## src/rtl/register_write_buffer_pkg.sv

```systemverilog
// Shared constants and the slot record for the register write buffer.
package register_write_buffer_pkg;

  localparam int unsigned SLOT_DEPTH = 3;
  localparam int unsigned REG_IDX_W  = 5;
  localparam int unsigned DATA_W     = 32;

  typedef struct packed {
    logic                 valid;
    logic [REG_IDX_W-1:0] addr;
    logic                 is_float;
    logic [DATA_W-1:0]    data;
  } slot_t;

  // Integer register r0 is hardwired to zero, so writes to it are dropped.
  function automatic logic is_accepted(input logic enable, input logic is_float,
                                       input logic [REG_IDX_W-1:0] addr);
    return enable && !(!is_float && (addr == '0));
  endfunction

endpackage

```

## src/rtl/register_write_buffer_slot.sv

```systemverilog
// One write-buffer slot: load, hold or clear. Invalid entries are stored as all-zero.
module register_write_slot
  import register_write_buffer_pkg::*;
(
  input  logic  clk,
  input  logic  reset,
  input  logic  load,
  input  slot_t d,
  output slot_t q
);

  // Slot register; clears on reset, zeroes payload of any invalid entry loaded.
  always_ff @(posedge clk or posedge reset) begin
    if (reset) begin
      q <= '0;
    end else if (load) begin
      q <= d.valid ? d : '0;
    end
  end

endmodule

```

## src/rtl/register_write_buffer.sv

```systemverilog
// Three-slot register write buffer between execute and the register files.
// Slot 2 is newest, slot 0 oldest; slot 0 retires through the rf_* strobes.
// Optional feature: define REGISTER_WRITE_BUFFER_DRAIN_EN to keep shifting and
// retiring during stall (a bubble is loaded into slot 2).
module register_write_buffer
  import register_write_buffer_pkg::*;
(
  input  logic                 clk,
  input  logic                 reset,
  input  logic                 in_enable,
  input  logic [REG_IDX_W-1:0] in_addr,
  input  logic                 in_float,
  input  logic [DATA_W-1:0]    in_data,
  input  logic                 stall,
  output logic                 write_enable_0,
  output logic [REG_IDX_W-1:0] write_addr_0,
  output logic                 write_float_0,
  output logic [DATA_W-1:0]    write_data_0,
  output logic                 write_enable_1,
  output logic [REG_IDX_W-1:0] write_addr_1,
  output logic                 write_float_1,
  output logic [DATA_W-1:0]    write_data_1,
  output logic                 write_enable_2,
  output logic [REG_IDX_W-1:0] write_addr_2,
  output logic                 write_float_2,
  output logic [DATA_W-1:0]    write_data_2,
  output logic                 rf_we_int,
  output logic                 rf_we_float,
  output logic [REG_IDX_W-1:0] rf_addr,
  output logic [DATA_W-1:0]    rf_data,
  output logic [1:0]           pending_count
);

  slot_t      slot_q [SLOT_DEPTH];
  slot_t      slot_d [SLOT_DEPTH];
  slot_t      new_entry;
  logic       shift_en;
  logic       strobe_gate;
  logic [1:0] pending_q;
  logic [1:0] pending_d;

  // Shift/strobe gating: stall freezes the buffer unless draining is compiled in.
  always_comb begin
    shift_en    = 1'b0;
    strobe_gate = 1'b0;
`ifdef REGISTER_WRITE_BUFFER_DRAIN_EN
    shift_en    = 1'b1;
    strobe_gate = 1'b1;
`else
    shift_en    = !stall;
    strobe_gate = !stall;
`endif
  end

  // Build the incoming entry and the shifted slot contents.
  always_comb begin
    new_entry = '0;
    if (!stall && is_accepted(in_enable, in_float, in_addr)) begin
      new_entry.valid    = 1'b1;
      new_entry.addr     = in_addr;
      new_entry.is_float = in_float;
      new_entry.data     = in_data;
    end
    slot_d[2] = new_entry;
    slot_d[1] = slot_q[2];
    slot_d[0] = slot_q[1];
  end

  register_write_slot u_slot_0 (.clk(clk), .reset(reset), .load(shift_en), .d(slot_d[0]), .q(slot_q[0]));
  register_write_slot u_slot_1 (.clk(clk), .reset(reset), .load(shift_en), .d(slot_d[1]), .q(slot_q[1]));
  register_write_slot u_slot_2 (.clk(clk), .reset(reset), .load(shift_en), .d(slot_d[2]), .q(slot_q[2]));

  // Up/down occupancy: +1 for an accepted entry, -1 for a retiring slot 0.
  always_comb begin
    pending_d = pending_q;
    if (shift_en) begin
      if (new_entry.valid && !slot_q[0].valid && pending_q != 2'd3) begin
        pending_d = pending_q + 2'd1;
      end else if (!new_entry.valid && slot_q[0].valid && pending_q != 2'd0) begin
        pending_d = pending_q - 2'd1;
      end
    end
  end

  // Occupancy register.
  always_ff @(posedge clk or posedge reset) begin
    if (reset) begin
      pending_q <= '0;
    end else begin
      pending_q <= pending_d;
    end
  end

  assign pending_count  = pending_q;

  assign rf_we_int      = slot_q[0].valid && !slot_q[0].is_float && strobe_gate;
  assign rf_we_float    = slot_q[0].valid &&  slot_q[0].is_float && strobe_gate;
  assign rf_addr        = slot_q[0].addr;
  assign rf_data        = slot_q[0].data;

  assign write_enable_0 = slot_q[0].valid;
  assign write_addr_0   = slot_q[0].addr;
  assign write_float_0  = slot_q[0].is_float;
  assign write_data_0   = slot_q[0].data;
  assign write_enable_1 = slot_q[1].valid;
  assign write_addr_1   = slot_q[1].addr;
  assign write_float_1  = slot_q[1].is_float;
  assign write_data_1   = slot_q[1].data;
  assign write_enable_2 = slot_q[2].valid;
  assign write_addr_2   = slot_q[2].addr;
  assign write_float_2  = slot_q[2].is_float;
  assign write_data_2   = slot_q[2].data;

endmodule

```

## config.mk

```make
export PLATFORM = ihp-sg13g2
export DESIGN_NAME = register_write_buffer
export DESIGN_NICKNAME = d
export VERILOG_FILES = /design/src/rtl/register_write_buffer_pkg.sv /design/src/rtl/register_write_buffer_slot.sv /design/src/rtl/register_write_buffer.sv
export SDC_FILE = /design/constraint.sdc
export NUM_CORES = 1
export LEC_CHECK = 0
export ABC_AREA = 1
export BUFFER_PORTS_ARGS = -buffer_cell sg13g2_buf_2
export CELL_PAD_IN_SITES_DETAIL_PLACEMENT = 1
export CELL_PAD_IN_SITES_GLOBAL_PLACEMENT = 1
export CORE_ASPECT_RATIO = 1.2
export CORE_MARGIN = 20
export CORE_UTILIZATION = 42
export DETAILED_ROUTE_END_ITERATION = 16
export HOLD_SLACK_MARGIN = 0.12
export PLACE_DENSITY = 0.93
export SLEW_MARGIN = 20
export SYNTH_ARGS = -nofsm -noshare
export SYNTH_HDL_FRONTEND = slang
export SYNTH_SLANG_ARGS = --single-unit
```

## constraint.sdc

```tcl
create_clock -name clk -period 7.55 [get_ports clk]
set_clock_uncertainty 0.1 [all_clocks]
set_input_delay 1.51 -clock clk [delete_from_list [all_inputs] [get_ports clk]]
set_output_delay 1.51 -clock clk [all_outputs]
set_load 0.1 [all_outputs]
```

==> impl_metrics.yaml, run 1 <==
clocking:
  cts.reportedPaths.clkPinSlew_ns: 0.02
  cts_buffer_depth: 3
  cts.htree.levels: 5
  clockRootBuffer: "buf_8"
  ctsResizeCount: 0
  cts-buffers-inserted: 49
  postCtsHoldBufs: 0
  cts.sink_count: 119
  cts_setup_buffers: 0
  clock_latency_late_sink_ns: 0.36
  tritoncts: "built"
placed_design:
  place.gp.congestion: 0.573
  detailedPlacementHpwl_mm: 19.2
  buffer_ports.inserted: 199
timing:
  setup_viol: 0
  grt_setup_unrepaired: "false"
  worst-slew-pin-transition_ns: 0.258
  fanout_violations: 1
  fmax_mhz: 274
  tns_ns: 0
  layout_min_cycle_time_ns: 3.65
  hold_viol_final: 0
  worst_slew_margin_rel_pct: 89.7
  slew_viol_final: 0
  timing.final.crit_share_pct: 48.3
flow_run:
  timing.max_cap.violations: 0
setup_path:
  worst_endpoint_required_time_ns: 5.94
  regToRegStartpoint: "u_slot_1.q[38]"
  worst-r2r-cell-count: 6
  timing.setup.critical_path_class: "input port to primary output"
  setup.worst_path.start_class: "input port"
  setup.reg_to_reg.worst_slack_ns: 5.96
  path_cells: "buf_2 > inv_2 > and3_1 > buf_2"
  timing.rr.end: "u_slot_0.q[29]"
  worst-path-max-fanout: 8
  worstPathArrival_ns: 2.04
  slowest_stage: "buf_2"
  cp-end-kind: "primary output"
  timing.critical_path.mode_cell: "buf_2"
  critical-path-max-stage-delay_ns: 0.23
yosys:
  synth_area_leaders: "dfrbpq_1 65%, o21ai_1 12%, nand2_1 7.3%"
  synth_sequential_area_ratio_pct: 64.5
  synthDominantAreaCellType: "dfrbpq_1"
  synth_top_cell_area_share_pct: 64.5
  synth.cell_area_um2: 9040
  synthDistinctLibCells: 17
  mappedNetlistNets: 569
  postSynthAreaPerCell_um2: 17.1
  post_synthesis_sequential_element_count: 119
  syn-instance-count: 527
  synth.yosys.warnings: 1
floorplanning:
  design.core.area_um2: 20700
  pin_count: 200
  tap-cell-count: 0
  floorplan.initialDensity_pct: 43.7
  rows: 41
  fp.dieArea_um2: 34900
  chipWidth_um: 174
  die_height_um: 201
global_route:
  global_route_congestion_overflow_total: 0
  globalRouteTotalUtil_pct: 9.71
  antenna_found_initial: 0
  grt_max_degree: 17
  first_pass_grt_wire_length_mm: 37.2
  first_global_vias: 4611
drt:
  drt_iter0_markers: 258
  detail_route.wl_per_cell_um: 32.8
  first_pass_iters: 4
  num_vias: 4521
  post-route-drc-count: 0
  route.detailed.vias_per_inst: 5.83
  ant_nets: 0
  finalWirelength_mm: 25.4
run_status:
  outcome: "finished, violations left"
  violated_checks: "fanout limit"
worst_hold_path:
  hold_path_startpoint: "u_slot_0.q[36]"
  timing.hold.worst_endpoint: "u_slot_0.q[36]"
  min_delay_worst_type: "flop to flop"
  worst_hold_path.num_cells: 2
cells_and_area:
  layout.nets: 810
  share_of_final_layout_standard_cells_stronger_than_drive_strength_1_pct: 32.9
  area_overhead_of_the_layout_relative_to_synthesis_pct: 35.6
  num_antenna_cells: 0
  finish.utilization_pct: 59.3
  layout_common_cells: "199 x buf_2, 119 x dfrbpq_1, 117 x o21ai_1"
  final_common_cell: "buf_2"
  final.fill_count: 1348
power_and_ir_drop:
  powerDensity_nw_per_um2: 172
  vdd_drop_max_mv: 1.47
  leakage_power_nw: 542
[cell type report]
| cell class | count | area, µm² | share of cell area (%) |
|---|---|---|---|
| Multi-Input combinational cell | 259 | 2200 | 17.9 |
| Clock buffer | 49 | 1500 | 12.3 |
| Sequential cell | 119 | 5830 | 47.6 |
| Timing Repair Buffer | 256 | 2220 | 18.1 |
| Inverter | 83 | 454 | 3.70 |
| Clock inverter | 9 | 49.0 | 0.400 |
[synthesized netlist by cell type (all sizes together)]
cell	instances
nor3	1
nand3	37
nor2b	1
nand4	2
and3	1
o21ai	117
nor2	3
nand2	96
buf	66
inv	83
a21oi	1
dfrbpq	119
[logic make-up after synthesis]
family                 Yosys count  share of synthesized area [%]
AND/OR/NAND/NOR                141                           12.5
flip-flops                     119                           64.5
buffers and inverters          149                           11.2
AO/OA/AOI/OAI                  118                           11.8
[critical path, delay by kind of cell]
kind	cells	cell delay (ns)
buffers and inverters	3	0.40
AND/OR/NAND/NOR	1	0.12
[per-stage QoR]
stage | instances | area, µm² | worst slack, ns | hold slack (ns) | total power, mW
after CTS | 775 | 12300 | 3.90 | 0.199 | 2.12
after global placement | 717 | 10700 | 3.93 | 0.187 | 1.23
after floorplan | 527 | 9040 | 3.26 | 0.455 | 1.17
after global routing | 775 | 12300 | 3.87 | 0.227 | 2.17
after detailed placement | 717 | 10700 | 3.91 | 0.191 | 1.24
final | 775 | 12300 | 3.90 | 0.198 | 2.11
[layer usage]
layer	vias to the layer above	routed length (µm)	GRT usage (%)	share of wire, %
Metal1	2232	-	-	-
Metal2	2175	15200	28.9	60
Metal3	114	9030	11.8	36
Metal4	0	1160	0.518	4.6
Metal5	-	0	0	0
[power breakdown]
group | internal, mW | switching [mW]
Clock | 0.630 | 0.247
Combinational | 0.0528 | 0.250
Sequential | 0.909 | 0.0214
[worst max path at each step]
stage	start	to	depth (start not counted)
6_report	stall	rf_we_float	4
3_5_place_dp	stall	rf_we_int	3
3_3_place_gp	stall	rf_we_float	4
2_1_floorplan	stall	rf_we_int	3
5_1_grt	stall	rf_we_float	4
4_1_cts	stall	rf_we_float	4
[sequential cells by signal, summed over array words and instances (netlist names)]
name	cells
u_slot_0.q	39
u_slot_1.q	39
u_slot_2.q	39
pending_count	2
Note: power is estimated with default switching activity, not from simulation.
==> inputs of run 2 (changes only) <==
Settings changed: ABC_AREA 1 to 0, CORE_UTILIZATION 42 to 35, PLACE_DENSITY 0.93 to 0.82.
Clock period 7.55 ns to 3 ns, I/O delays scaled along.
==> run 2 against run 1 <==
The run still ends with fanout limit unresolved. Critical endpoint is now rf_we_int. Clock-buffer cell count stayed put. Core utilization is 11 points lower. Largest cell class unchanged. Hold slack worse by 0.00066 ns.
==> impl_metrics.yaml, run 2 <==
global_route:
  antenna_found_initial: 0
  global_route_congestion_overflow_total: 0
  first_pass_grt_wire_length_mm: 37.7
  first_global_vias: 4802
  grt_max_degree: 17
  globalRouteTotalUtil_pct: 8.19
worst_hold_path:
  min_delay_worst_type: "flop to flop"
  worst_hold_path.num_cells: 2
  timing.hold.worst_endpoint: "u_slot_0.q[29]"
  hold_path_startpoint: "u_slot_0.q[29]"
timing:
  fmax_mhz: 522
  timing.final.crit_share_pct: 63.8
  worst-slew-pin-transition_ns: 0.254
  fanout_violations: 1
  slew_viol_final: 0
  hold_viol_final: 0
  setup_viol: 0
  worst_slew_margin_rel_pct: 89.9
  grt_setup_unrepaired: "false"
  layout_min_cycle_time_ns: 1.91
  tns_ns: 0
cells_and_area:
  final_common_cell: "buf_2"
  layout_common_cells: "201 x buf_2, 192 x nand2_1, 119 x dfrbpq_1"
  layout.nets: 836
  share_of_final_layout_standard_cells_stronger_than_drive_strength_1_pct: 31.5
  area_overhead_of_the_layout_relative_to_synthesis_pct: 35.4
  reg.largest.list: "u_slot_0.q x39, u_slot_1.q x39, u_slot_2.q x39"
  final.fill_count: 1767
  num_antenna_cells: 0
yosys:
  synthDominantAreaCellType: "dfrbpq_1"
  synthDistinctLibCells: 22
  synth-compound-area-share_pct: 12.6
  largest_family_of_logic_cells_by_synthesized_area: "simple AND/OR/NAND/NOR gates"
  synth.cell_area_um2: 9280
  synth.yosys.warnings: 1
  synth.mux.area_fraction_pct: 0.196
  syn-instance-count: 544
  synth_sequential_area_ratio_pct: 62.8
  mappedNetlistNets: 586
  synth_top_cell_area_share_pct: 62.8
  postSynthAreaPerCell_um2: 17.1
  synth_area_leaders: "dfrbpq_1 63%, nand2_1 15%, o21ai_1 9.4%"
  post-synth-top-count-cell: "nand2_1"
  post_synth_xor_area_fraction_pct: 0
  postSynth.topFlopCell: "dfrbpq_1"
  synth.cells.most_frequent: "192 x nand2_1, 119 x dfrbpq_1, 96 x o21ai_1"
  synth_simple_gate_area_share_pct: 16.6
  post_synthesis_sequential_element_count: 119
setup_path:
  worst-path-max-fanout: 5
  timing.rr.end: "u_slot_1.q[5]"
  setup.reg_to_reg.worst_slack_ns: 1.68
  regToRegStartpoint: "u_slot_2.q[38]"
  timing.setup.critical_path_class: "input port to primary output"
  worst-r2r-cell-count: 5
  critical-path-max-stage-delay_ns: 0.22
  worst_endpoint_required_time_ns: 2.30
  crit_family: "simple AND/OR/NAND/NOR gates"
  critical_path.n_buffers_inverters: 2
  cp-end-kind: "primary output"
  worstPathArrival_ns: 1.21
  path_cells: "buf_2 > nor2b_1 > nor2b_1 > buf_2"
  slowest_stage: "buf_2"
  setup.worst_path.start_class: "input port"
run_status:
  outcome: "finished, violations left"
  violated_checks: "fanout limit"
clocking:
  cts_setup_buffers: 0
  clockRootBuffer: "buf_8"
  tritoncts: "built"
  ctsResizeCount: 0
  cts.reportedPaths.clkPinSlew_ns: 0.02
  cts.sink_count: 119
  cts_buffer_depth: 3
  postCtsHoldBufs: 0
  cts.htree.levels: 5
  clock_latency_late_sink_ns: 0.37
  cts-buffers-inserted: 49
power_and_ir_drop:
  switching_share_pct: 25.1
  power.combinational.fraction_pct: 14.9
  net-switching-power_mw: 1.35
  leakage_power_nw: 837
  pwr-share-clk_pct: 41.0
  powerDensity_nw_per_um2: 428
  power_internal_mw: 4.03
  total_power_mw: 5.38
  vdd_drop_max_mv: 5.57
  p_seq_share_pct: 44.1
drt:
  ant_nets: 0
  post-route-drc-count: 0
  route.detailed.vias_per_inst: 5.81
  first_pass_iters: 4
  detail_route.wl_per_cell_um: 31.7
  finalWirelength_mm: 25.4
  num_vias: 4654
  drt_iter0_markers: 185
floorplanning:
  pin_count: 200
  fp.dieArea_um2: 41200
  die_height_um: 218
  design.core.area_um2: 25800
  chipWidth_um: 189
  floorplan.initialDensity_pct: 36.0
  tap-cell-count: 0
  rows: 46
placed_design:
  detailedPlacementHpwl_mm: 20.0
  buffer_ports.inserted: 199
  place.gp.congestion: 0.561
flow_run:
  timing.max_cap.violations: 0
-- run 2: cell count changes after synthesis, moves of 2 or more --
cell / previous run / this run
nand3_1: 37 / 0
inv_1: 82 / 21
a21oi_1: 1 / 4
nand2_1: 91 / 192
buf_4: 6 / 2
a21o_1: 0 / 2
nand2_2: 5 / 0
o21ai_1: 117 / 96
and2_1: 0 / 2
buf_2: 9 / 5
nor2b_1: 0 / 6
a22oi_1: 0 / 19
nand4_1: 2 / 0
buf_1: 50 / 64
-- run 2: cell families (layout without fill, tap and decap cells) --
| logic type | Yosys count | count (layout) |
|---|---|---|
| multiplexers | 1 | 1 |
| buffers and inverters | 94 | 351 |
| flip-flops | 119 | 119 |
| AND/OR/NAND/NOR | 207 | 207 |
| AO/OA/AOI/OAI | 123 | 123 |
-- run 2: power by group through the flow --
stage / logic, mW / clock network [mW] / registers, mW
after detailed placement: 0.806 / 0 / 2.39
after global routing: 0.839 / 2.31 / 2.39
after global placement: 0.792 / 0 / 2.38
final: 0.804 / 2.21 / 2.37
after floorplan: 0.232 / 0 / 2.77
after CTS: 0.809 / 2.22 / 2.37
-- run 2: layout make-up --
cell class | instances | area, µm² | share of cell area [%]
clock buffer | 49 | 1500 | 12.0
clock inverter | 9 | 49.0 | 0.390
inverter | 21 | 114 | 0.910
sequential | 119 | 5830 | 46.4
timing repair buffer | 272 | 2340 | 18.6
multi-input combinational | 331 | 2730 | 21.7
-- run 2: stage by stage --
stage / hold WS (ns) / instance area (µm²) / util, % / std cells / setup WS [ns]
after floorplan: 0.442 / 9280 / - / 544 / 0.0534
after detailed placement: 0.191 / 11000 / 42.7 / 743 / 0.897
after global placement: 0.187 / 11000 / 42.7 / 743 / 0.978
final: 0.197 / 12600 / 48.7 / 801 / 1.09
after global routing: 0.214 / 12600 / 48.7 / 801 / 1.02
after CTS: 0.199 / 12600 / 48.7 / 801 / 1.06
-- run 2: how the worst max path moves through the flow --
stage / cells after the start / end / startpoint
floorplan: 1 / pending_count[0] / reset
detailed placement: 9 / u_slot_1.q[23] / stall
global placement: 9 / u_slot_1.q[21] / stall
CTS: 3 / rf_we_int / u_slot_0.q[38]
finish: 4 / rf_we_int / stall
global route: 3 / rf_we_float / u_slot_0.q[38]
-- run 2: layer usage --
layer | wire (µm) | vias to the layer above | GRT usage (%)
Metal4 | 600 | 2 | 0.151
Metal3 | 9480 | 93 | 10.7
Metal5 | 12 | - | 0
Metal1 | - | 2345 | -
Metal2 | 15300 | 2214 | 23.5
-- run 2: worst min-delay path: stages, from the launching register on --
cell	delay, ns
dfrbpq_1	0.18
nand2_1	0.04
o21ai_1	0.04
